**config.mk**
```make
export PLATFORM = asap7
export DESIGN_NAME = usb_tx
export DESIGN_NICKNAME = d
export VERILOG_FILES = /design/src/rtl/usb_tx.sv
export SDC_FILE = /design/constraint.sdc
export NUM_CORES = 1
export LEC_CHECK = 0
export BUFFER_PORTS_ARGS = -buffer_cell BUFx4_ASAP7_75t_R
export CAP_MARGIN = 20
export CORE_MARGIN = 0.75
export CORE_UTILIZATION = 33
export CORNER = TC
export CTS_CLUSTER_DIAMETER = 40
export DETAILED_ROUTE_END_ITERATION = 10
export PLACE_DENSITY = 0.61
export SETUP_SLACK_MARGIN = 10.0
export SLEW_MARGIN = 15
export SYNTH_ARGS = -nofsm -noshare
export SYNTH_HDL_FRONTEND = slang
export SYNTH_SLANG_ARGS = --single-unit
```
**constraint.sdc**
```tcl
# times in ps, capacitances in fF
create_clock -name clk -period 750 [get_ports clk]
set_clock_uncertainty 5 [all_clocks]
set_input_delay 112.5 -clock clk [delete_from_list [all_inputs] [get_ports clk]]
set_output_delay 112.5 -clock clk [all_outputs]
set_load 1 [all_outputs]
```
**src/rtl/usb_tx.sv**
```systemverilog
// rtl/usb_tx.sv - USB low/full-speed transmitter: SYNC, bit-stuffed NRZI data, EOP
// Ports:
//   reset  : asynchronous active-high reset
//   clk    : system clock
//   clk_en : bit-rate strobe, one clk per bit time
//   data   : byte from the SIE, loaded at each load point
//   valid  : SIE has a byte / packet-start request
//   ready  : one-clk pulse after data was loaded
//   txd    : line state (J, K, SE0)
//   oe     : transceiver drive enable
//   active : high from the first SYNC bit through the EOP J bit
package types;
  typedef enum logic [1:0] {SE0 = 2'b00, K = 2'b01, J = 2'b10, SE1 = 2'b11} d_port_t;
endpackage

module usb_tx
  import types::*;
#(
  parameter int EOP_SE0_BITS = 2
) (
  input  logic       reset,
  input  logic       clk,
  input  logic       clk_en,
  input  logic [7:0] data,
  input  logic       valid,
  output logic       ready,
  output d_port_t    txd,
  output logic       oe,
  output logic       active
);

  localparam int EOP_W = (EOP_SE0_BITS > 1) ? $clog2(EOP_SE0_BITS) : 1;
  localparam logic [EOP_W-1:0] EOP_LAST = EOP_W'(EOP_SE0_BITS - 1);

  typedef enum logic [2:0] {IDLE, SYNC, DATA, STUFF, EOP_SE0, EOP_J} state_t;

  state_t           state, state_d;
  logic [2:0]       idx, idx_d;       // position of the bit on the line within SYNC or the byte
  logic [2:0]       ones, ones_d;     // consecutive ones transmitted, including the current bit
  logic [7:0]       shreg, shreg_d;
  logic             more, more_d;     // a byte was accepted at the most recent load point
  logic [EOP_W-1:0] eop_cnt, eop_d;
  d_port_t          txd_d;
  logic             oe_d, active_d, ready_d;
  logic             send, bit_val;

  always_comb begin
    state_d  = state;
    idx_d    = idx;
    ones_d   = ones;
    shreg_d  = shreg;
    more_d   = more;
    eop_d    = eop_cnt;
    txd_d    = txd;
    oe_d     = oe;
    active_d = active;
    ready_d  = 1'b0;
    send     = 1'b0;
    bit_val  = 1'b0;

    if (clk_en) begin
      case (state)
        IDLE: begin
          txd_d    = J;
          oe_d     = 1'b0;
          active_d = 1'b0;
          ones_d   = 3'd0;
          idx_d    = 3'd0;
          if (valid) begin
            state_d  = SYNC;
            oe_d     = 1'b1;
            active_d = 1'b1;
            send     = 1'b1;
            bit_val  = 1'b0;
          end
        end
        SYNC, DATA, STUFF: begin
          if (state != STUFF && ones == 3'd6) begin
            // stuff bit: forced 0, the pending data bit is not consumed
            state_d = STUFF;
            send    = 1'b1;
            bit_val = 1'b0;
          end else if (idx != 3'd7) begin
            state_d = (state == SYNC) ? SYNC : DATA;
            idx_d   = idx + 3'd1;
            send    = 1'b1;
            bit_val = (state == SYNC) ? (idx == 3'd6) : shreg[idx + 3'd1];
            // Load point: this edge drives the last bit of the unit. The old
            // shreg[7] is already captured in bit_val, so the register is free.
            if (idx == 3'd6) begin
              more_d = valid;
              if (valid) begin
                shreg_d = data;
                ready_d = 1'b1;
              end
            end
          end else if (more) begin
            state_d = DATA;
            idx_d   = 3'd0;
            send    = 1'b1;
            bit_val = shreg[0];
          end else begin
            state_d = EOP_SE0;
            txd_d   = SE0;
            eop_d   = '0;
          end
        end
        EOP_SE0: begin
          txd_d = SE0;
          if (eop_cnt == EOP_LAST) begin
            state_d = EOP_J;
            txd_d   = J;
          end else begin
            eop_d = eop_cnt + EOP_W'(1);
          end
        end
        EOP_J: begin
          state_d  = IDLE;
          txd_d    = J;
          oe_d     = 1'b0;
          active_d = 1'b0;
        end
        default: begin
          state_d = IDLE;
        end
      endcase

      // NRZI: a 0 toggles the line and breaks the run of ones, a 1 holds it
      if (send) begin
        if (!bit_val) begin
          txd_d  = (txd == J) ? K : J;
          ones_d = 3'd0;
        end else begin
          ones_d = ones + 3'd1;
        end
      end
    end
  end

  always_ff @(posedge clk or posedge reset) begin
    if (reset) begin
      state   <= IDLE;
      idx     <= 3'd0;
      ones    <= 3'd0;
      shreg   <= 8'd0;
      more    <= 1'b0;
      eop_cnt <= '0;
      txd     <= J;
      oe      <= 1'b0;
      active  <= 1'b0;
      ready   <= 1'b0;
    end else begin
      state   <= state_d;
      idx     <= idx_d;
      ones    <= ones_d;
      shreg   <= shreg_d;
      more    <= more_d;
      eop_cnt <= eop_d;
      txd     <= txd_d;
      oe      <= oe_d;
      active  <= active_d;
      ready   <= ready_d;
    end
  end

endmodule
```
Word level (Yosys, flattened, before mapping)

Index checks and enable logic that the tools add are counted.

Register bits: 23
Input bits: 12
Output and inout bits: 5
Logic and storage cells: 92

$add $sub $neg: 3
Magnitude comparators: 1
Eq/ne operators: 16
Multiplexer cells: 47
Bitwise operators: 1
Reductions and logical operators: 15

Operators by type and width:

| cell                                                       | count |
|---|---|
| 2-to-1 mux 3 bit                                           | 11 |
| 2-to-1 mux 1 bit                                           | 21 |
| 2-to-1 mux 2 bit                                           | 8 |
| equality test 3 bit, second input constant                 | 4 |
| != test 2 bit, second input constant                       | 5 |
| AND reduction 5 bit                                        | 2 |
| case mux 3 bit (3 select lines)                            | 1 |
| nonzero test 2 bit                                         | 4 |
| adder 3 x 1 -> 3 bit, second input constant                | 2 |
| equality test 3 x 2 -> 1 bit, second input constant        | 2 |
| != test 3 bit, second input constant                       | 2 |
| case mux 1 bit (2 select lines)                            | 3 |
| case mux 2 bit (3 select lines)                            | 1 |
| case mux 3 bit (2 select lines)                            | 1 |
| AND reduction 6 bit                                        | 1 |
| less-than comparator 3 x 4 -> 1 bit, second input constant | 1 |
| AND reduction 2 bit                                        | 2 |
| AND reduction 4 bit                                        | 1 |
| binary-select mux 1 bit (select 3 bit)                     | 1 |
| equality test 3 x 1 -> 1 bit, second input constant        | 1 |
| logical NOT 3 bit                                          | 1 |
| != test 3 x 2 -> 1 bit, second input constant              | 1 |
| AND reduction 3 bit                                        | 1 |
| OR reduction 3 bit                                         | 1 |
| 5 further kinds                                            | 5 |

Logic depth before layout (Yosys ltp)

Gate-level depths: netlist of the first run.

Word-level depth: 10
Gate-level depth with buffers: 9

Worst setup path before layout of the first run

OpenSTA, ideal clock, no wires.

Path type: register to register
Start: register idx[1]
End: register ones[0]
Library setup time: 19.9 ps
Arrival: 274.6 ps
Setup slack: 450.6 ps
Stages on the path, launching flop included: 9
Path buffers: 1
Clock period less this slack: 299.4 ps
Cell sequence: DFFASRHQNx1 > BUFx6f > AND2x2 > AO21x1 > OA211x2 > OR4x1 > AO21x1 > NAND3x1 > AND3x2

Longest elaborated chain between the ends: 10

Ends and longest elaborated chain:

| what                                   | RTL line | RTL |
|---|---|---|
| from (decl)                            | 38       | `logic [2:0] idx, idx_d;` |
| from (signal assigned)                 | 154      | `idx <= idx_d;` |
| adder 3 x 1 -> 3 bit                   | 87       | `bit_val = (state == SYNC) ? (idx == 3'd6) : shreg[idx + 3'd1];` |
| binary-select mux 1 bit (select 3 bit) | 87       |  |
| 2-to-1 mux 1 bit (implied by the code) | 87       |  |
| 2-to-1 mux 1 bit                       | 87       |  |
| 2-to-1 mux 1 bit                       | 83       | `end else if (idx != 3'd7) begin` |
| 2-to-1 mux 1 bit                       | 78       | `if (state != STUFF && ones == 3'd6) begin` |
| 2-to-1 mux 1 bit                       | -        |  |
| 2-to-1 mux 1 bit                       | 61       | `if (clk_en) begin` |
| 2-to-1 mux 3 bit                       | 130      | `if (!bit_val) begin` |
| 2-to-1 mux 3 bit                       | 129      | `if (send) begin` |
| to (signal assigned)                   | 155      | `ones <= ones_d;` |
| to (decl)                              | 39       | `logic [2:0] ones, ones_d;` |

Several ways; a longest one is shown, not always the timed one. The select of a mux whose other input is x is not followed.
A chain may end at the register's enable or synchronous reset.

Final worst setup path of the first run

Start: register state[2]
End: register shreg[2]

Longest elaborated chain between the ends: 4

Ends and longest elaborated chain:

| what                            | RTL line | RTL |
|---|---|---|
| from (decl)                     | 37       | `state_t state, state_d;` |
| from (signal assigned)          | 153      | `state <= state_d;` |
| != test 3 x 2 -> 1 bit          | 78       |  |
| logical AND 1 bit               | 78       |  |
| NOT 1 bit (no line)             | -        |  |
| AND reduction 6 bit (no line) * | -        |  |
| to (signal assigned)            | 156      | `shreg <= shreg_d;` |
| to (decl)                       | 40       | `logic [7:0] shreg, shreg_d;` |

Mark *: on every way between the ends. The rest lies on a longest branch, timed or not.

==> impl_results.md, run 1 <==
- Avg Inst Size Synth: 0.136 um^2
- DRT antenna net count: 0
- DR WL/cell: 1.46 um
- Layout net count: 201
- Die height: 9.49 um
- Max VDD drop: 1340 uV
- Hold Path Class: flip-flop to flip-flop
- Non-filler cells, final: 246
- Post-Synthesis Cells: 155
- Crit Path Class: flip-flop to flip-flop
- Deepest clock path buffer count: 2
- GRT Util Overall: 5.18%
- Leakage: 16.5 nW
- Largest net degree at the start of global routing: 24
- Clock buffer count from CTS: 3
- Global-route wire length before repair: 607 um
- Die width: 9.49 um
- Seq/Total Area, Yosys: 41.4%
- Critical Path RT: 781 ps
- Yosys warnings: 1
- Worst EP arrival: 400 ps
- Hold path depth: 1
- Routed wire length: 360 um
- Vias in the first global route: 1341
- Vias/cell: 6.13
- Via Count: 1508
- Clock slew at reported path FFs: 41 ps
- Relative slew slack: 37.9%
- Final hold vios: 0
- Final period util: 49.1%
- Post_cts resized: 0
- CTS tree: done
- Reg2Reg Depth: 5
- Worst skew pair latency: 52 ps
- DP Cell Count: 242
- Max-cap viol count: 0
- Commonest non-fill, non-tap cells in the layout: DFFASRHQNx1 (23), TIEHIx1 (23), INVx1 (18)
- Unrepaired setup endpoints after global routing: no
- H-tree lvl count: 1
- Critical Path, Cell by Cell: INVx1, OR2x2, OR4x1, NAND2x1, OA21x2
- Post-CTS Setup Inserts: 0
- Row count: 29
- # DRC: 0
- Initial core utilization: 33.9%
- PortBufs: 16
- CTS root buffer: BUFx2
- Yosys reg bits: 23
- CP max-delay cell: DFFASRHQNx1
- Core area: 62.2 um^2
- Power Density: 7460 nW/um^2
- Final setup vio count: 0
- Status: complete, no violations
- Post-CTS Hold Buffers: 0
- Share of cells above drive strength 1: 32.4%
- Mapped Area: 21.1 um^2
- Slew of the pin with the lowest slew margin: 199 ps
- Placer's final routability congestion estimate: 0.518
- Diode count: 0
- DR iter-0 viols: 10
- Peak per-stage delay on the critical path: 117 ps
- Max Clock Freq: 2720 MHz
- Clock sink total: 23
- Area Growth Syn to Fin: 17.3%
- Final Slew Violations: 0
- CP Capture Type: flip-flop
- Final setup TNS: 0 ps
- Total grt overflow: 0
- Die area: 90.1 um^2
- Final Critical Period: 368 ps
- Pre-antenna DRT Iters: 2
- Startpoint Class: flip-flop
- I/O pin count: 17
- CP max FO: 17
- Post-DP HPWL: 266 um
- Post-synth cell types: 35
==> power breakdown <==
group	internal [mW]	total [mW]	switching, mW
clock network	0.00483	0.0169	0.0120
registers	0.0555	0.0743	0.0188
logic	0.0512	0.0932	0.0420
==> layout make-up <==
cell class | count | area (um^2)
sequential | 23 | 8.72
clock inverter | 1 | 0.0875
clock buffer | 3 | 0.219
timing repair buffer | 16 | 1.63
inverter | 20 | 0.904
tie | 23 | 1.01
tap | 58 | 1.69
fill | 328 | 37.4
multi-input combinational | 102 | 10.5
==> worst paths after layout <==
check	end	startpoint	slack, ps
setup reg to reg	shreg[2]$_DFFE_PP0P_	state[2]$_DFFE_PP0P_	382
max in group asynchronous	txd[1]$_DFFE_PP1P_	reset	557
hold reg to reg	active$_DFFE_PP0P_	active$_DFFE_PP0P_	54
min in group asynchronous	more$_DFFE_PP0P_	reset	106
hold / removal	active$_DFFE_PP0P_	active$_DFFE_PP0P_	54
setup / recovery	shreg[2]$_DFFE_PP0P_	state[2]$_DFFE_PP0P_	382
==> metrics by stage <==
stage	hold slack, ps	util (%)	area [um^2]	setup slack (ps)	total power, mW
2_1_floorplan	54.9	-	22.0	451	0.159
3_3_place_gp	58.0	39.3	24.4	395	0.169
3_5_place_dp	57.7	39.3	24.4	391	0.168
4_1_cts	55.2	39.8	24.7	385	0.185
5_1_grt	57.8	39.8	24.7	369	0.192
6_report	54.5	39.8	24.7	382	0.184
==> sequential cells by signal (all words and copies together), names as in the netlist <==
name / cells
shreg: 8
idx: 3
ones: 3
state: 3
txd: 2
active: 1
eop_cnt: 1
more: 1
ready: 1
==> synthesized netlist by cell type <==
library cell  count  area [um^2]
OAI22x1           1        0.146
OR3x1             7        0.612
AOI211x1          2        0.350
NAND3x1           1        0.160
XNOR2x1           1        0.175
OAI21x1           5        0.583
MAJx2             1        0.131
AND4x1            3        0.306
AO32x1            1        0.117
AO21x1           10        0.875
AND2x2           10        0.875
AO33x2            1        0.146
NAND2x2           1        0.146
TIEHIx1           1       0.0437
OR4x1             4        0.408
INVx2             2        0.117
NAND2x1          17         1.49
OR2x2             3        0.262
BUFx2             5        0.365
AOI21x1           1        0.117
NOR2x1            2        0.175
AO221x1           1        0.146
DFFASRHQNx1      23         8.72
OA211x2           5        0.583
AO21x2            2        0.204
AOI22x1           1        0.146
AND3x1            4        0.350
XNOR2x2           1        0.160
AND3x2            2        0.204
AND5x1            1        0.117
OR5x1             1        0.117
OA21x2           12         1.22
INVx1            18        0.787
BUFx6f            4        0.583
OA33x2            1        0.146
==> worst max-delay path, delay by kind of cell, from the launching register on <==
kind	cells	cell delay, ps
AND/OR/NAND/NOR	3	159
flip-flops	1	117
buffers and inverters	1	40
AO/OA/AOI/OAI	1	26
==> metal layers <==
metal	part of all wire (%)	global-route usage (%)	vias to the layer above	wire length, um
M7	0	0	-	0
M6	0	0	0	0
M5	1.1	0.817	0	4
M4	7.8	1.84	7	28
M3	48	10.1	71	172
M2	43	12.4	857	155
M1	-	-	573	-
==> logic make-up (layout without fill, tap and decap cells) <==
logic type | count (synthesis) | after routing | share of synthesized area, %
AOI/OAI and AO/OA | 43 | 43 | 22.7
adders and majority gates | 1 | 1 | 0.622
xor gates and xnor gates | 2 | 2 | 1.59
and+or+nand+nor | 56 | 56 | 24.8
other | 1 | 23 | 0.207
buffers and inverters | 29 | 40 | 8.78
DFF | 23 | 23 | 41.4
No activity file was read; power rests on OpenSTA's default activity.
==> run 2, diff against run 1 <==
- PLACE_DENSITY: 0.61 -> 0.62
- clock period: 750 -> 310 ps (I/O delays scaled with it)
==> run 2 against run 1 <==
Count of clock-buffer cells in the layout rose by 1; via count rose by 2.7%; register-to-register slack got worse by 380 ps; combinational power rose to 3.1 times the previous value; worst hold slack got worse by 43 ps; total power rose to 2.7 times the previous value; first-iteration DRC count rose to 3.4 times the previous value; design area rose by 8.9%; die area did not move; global-route usage rose by 0.51 points; sequential share of layout area fell by 2.9 points.
==> impl_results.md, run 2 (synthesized netlist as in run 1, its figures left out) <==
- M2 WL: 169 um (was 155 um)
- Max reg flops: 8 (unchanged)
- WL M3: 196 um (was 172 um)
- PortBufs: 16 (unchanged)
- Worst skew pair latency: 49 ps (was 52 ps)
- Routed wire length: 393 um (was 360 um)
- Clock buffer count from CTS: 3 (unchanged)
- Largest net degree at the start of global routing: 18 (was 24)
- Clock sink total: 23 (unchanged)
- Layout Utilization: 43.3% (was 39.8%)
- CTS tree: done (unchanged)
- Status: complete, no violations (unchanged)
- FF-to-FF Start: idx[1]$_DFFE_PP0P_ (was state[2]$_DFFE_PP0P_)
- Share of cells above drive strength 1: 39.2% (was 32.4%)
- Crit path launch: idx[1]$_DFFE_PP0P_ (was state[2]$_DFFE_PP0P_)
- Row count: 29 (unchanged)
- HP Start: clk_en (was active$_DFFE_PP0P_)
- Placer's final routability congestion estimate: 0.563 (was 0.518)
- Via Count: 1549 (was 1508)
- Global-route wire length before repair: 662 um (was 607 um)
- Vias/cell: 5.80 (was 6.13)
- Die width: 9.49 um (unchanged)
- # fillers: 308 (was 328)
- Diode count: 0 (unchanged)
- Layout net count: 222 (was 201)
- Final hold vios: 0 (unchanged)
- Hold Path Class: input pin to flip-flop (was flip-flop to flip-flop)
- Final Critical Period: 308 ps (was 368 ps)
- I/O pin count: 17 (unchanged)
- Initial core utilization: 33.9% (unchanged)
- CP Capture Type: flip-flop (unchanged)
- Final period util: 99.4% (was 49.1%)
- Pre-CTS setup slack: 1.09 ps (was 391 ps)
- Crit Path Class: flip-flop to flip-flop (unchanged)
- Post-DP HPWL: 298 um (was 266 um)
- Critical Path RT: 336 ps (was 781 ps)
- Startpoint Class: flip-flop (unchanged)
- Area Growth Syn to Fin: 27.7% (was 17.3%)
- Reg with most FFs: shreg (unchanged)
- Max-cap viol count: 0 (unchanged)
- Total grt overflow: 0 (unchanged)
- DRT antenna net count: 0 (unchanged)
- # DRC: 0 (unchanged)
- Final instance area: 26.9 um^2 (was 24.7 um^2)
- Final setup vio count: 0 (unchanged)
- Vias in the first global route: 1498 (was 1341)
- Slew of the pin with the lowest slew margin: 95.1 ps (was 199 ps)
- DR iter-0 viols: 34 (was 10)
- Pre-antenna DRT Iters: 4 (was 2)
- Core area: 62.2 um^2 (unchanged)
- Die area: 90.1 um^2 (unchanged)
- Sequential cell area: 8.72 um^2 (unchanged)
- Worst Setup Slack, final: 1.96 ps (was 382 ps)
- Max Clock Freq: 3250 MHz (was 2720 MHz)
- Commonest non-fill, non-tap cells in the layout: DFFASRHQNx1 (23), TIEHIx1 (23), INVx1 (18), BUFx3 (18), NAND2x1 (17) (was DFFASRHQNx1 (23), TIEHIx1 (23), INVx1 (18))
- Length of routed M4 wiring: 23 um (was 28 um)
- CP max FO: 5 (was 17)
- Area post-placement: 25.8 um^2 (was 24.4 um^2)
- Max VDD drop: 3250 uV (was 1340 uV)
- CTS root buffer: BUFx2 (unchanged)
- Power Density: 18200 nW/um^2 (was 7460 nW/um^2)
- Worst EP arrival: 334 ps (was 400 ps)
- GRT Util Overall: 5.68% (was 5.18%)
- Area of the multi-input gates: 10.7 um^2 (was 10.5 um^2)
- WHS: 11.5 ps (was 54.5 ps)
- Leakage: 20.4 nW (was 16.5 nW)
- Relative slew slack: 70.3% (was 37.9%)
- Unrepaired setup endpoints after global routing: yes (was no)
- H-tree lvl count: 1 (unchanged)
- Die height: 9.49 um (unchanged)
- Reg-to-reg slack, setup: 2 ps (was 382 ps)
- Clock slew at reported path FFs: 38 ps (was 41 ps)
- Deepest clock path buffer count: 2 (unchanged)
- Final Slew Violations: 0 (unchanged)
- Final setup TNS: 0 ps (unchanged)
- DR WL/cell: 1.47 um (was 1.46 um)
-- run 2: changes by cell type in the layout (fill, tap and decap cells not counted) --
cell,change
OR2x2,-1
INVx4,-1
AND2x2,-2
OR2x6,+1
BUFx6f,+3
BUFx3,+18
AND2x4,+2
BUFx2,+1
-- run 2: through the flow --
stage                     std cells  total power, mW
after detailed placement        256            0.438
after CTS                       263            0.485
final                           267            0.490
after floorplan                 177            0.384
after global routing            267            0.511
after global placement          256            0.438
-- run 2: path summary, 6_finish.rpt --
check                                        to  depth (start not counted)
setup / recovery             txd[1]$_DFFE_PP1P_                          8
hold / removal             state[1]$_DFFE_PP0P_                          2
setup reg to reg             txd[1]$_DFFE_PP1P_                          8
hold reg to reg              active$_DFFE_PP0P_                          1
max in group asynchronous      more$_DFFE_PP0P_                          3
min in group asynchronous   ones[1]$_DFFE_PP0P_                          2
-- run 2: timing repair --
action	CTS	global route
gates cloned	1	1
hold buffers	0	0
setup buffers	2	3
setup endpoints to repair	5	9
pin swaps	10	5
gates resized for setup	3	2
-- run 2: routing by layer --
metal / track usage (%) / part of all wire (%)
M7: 0 / 0
M6: 0 / 0
M5: 0.769 / 0.76
M4: 1.56 / 5.9
M3: 11.6 / 50
M2: 13.5 / 43
-- run 2: power by group --
group	internal (mW)	total [mW]	switching [mW]
combinational	0.159	0.285	0.126
clock	0.0132	0.0396	0.0264
sequential	0.134	0.165	0.0310
-- run 2: critical path: stages (launching register included) --
cell         delay [ps]
DFFASRHQNx1          72
BUFx6f               26
AND2x4               19
AO21x1               20
OA211x2              30
OR4x1                42
AO21x1               29
AND5x1               30
AOI211x1             15
-- run 2: layout make-up --
| class | count | share of cell area, % |
|---|---|---|
| clock buffers | 4 | 1.08 |
| inverters | 20 | 3.36 |
| multi-input cells | 102 | 39.6 |
| flip-flops and latches | 23 | 32.4 |
| well taps | 58 | 6.28 |
| tie cells | 23 | 3.74 |
| repair buffers | 37 | 13.5 |
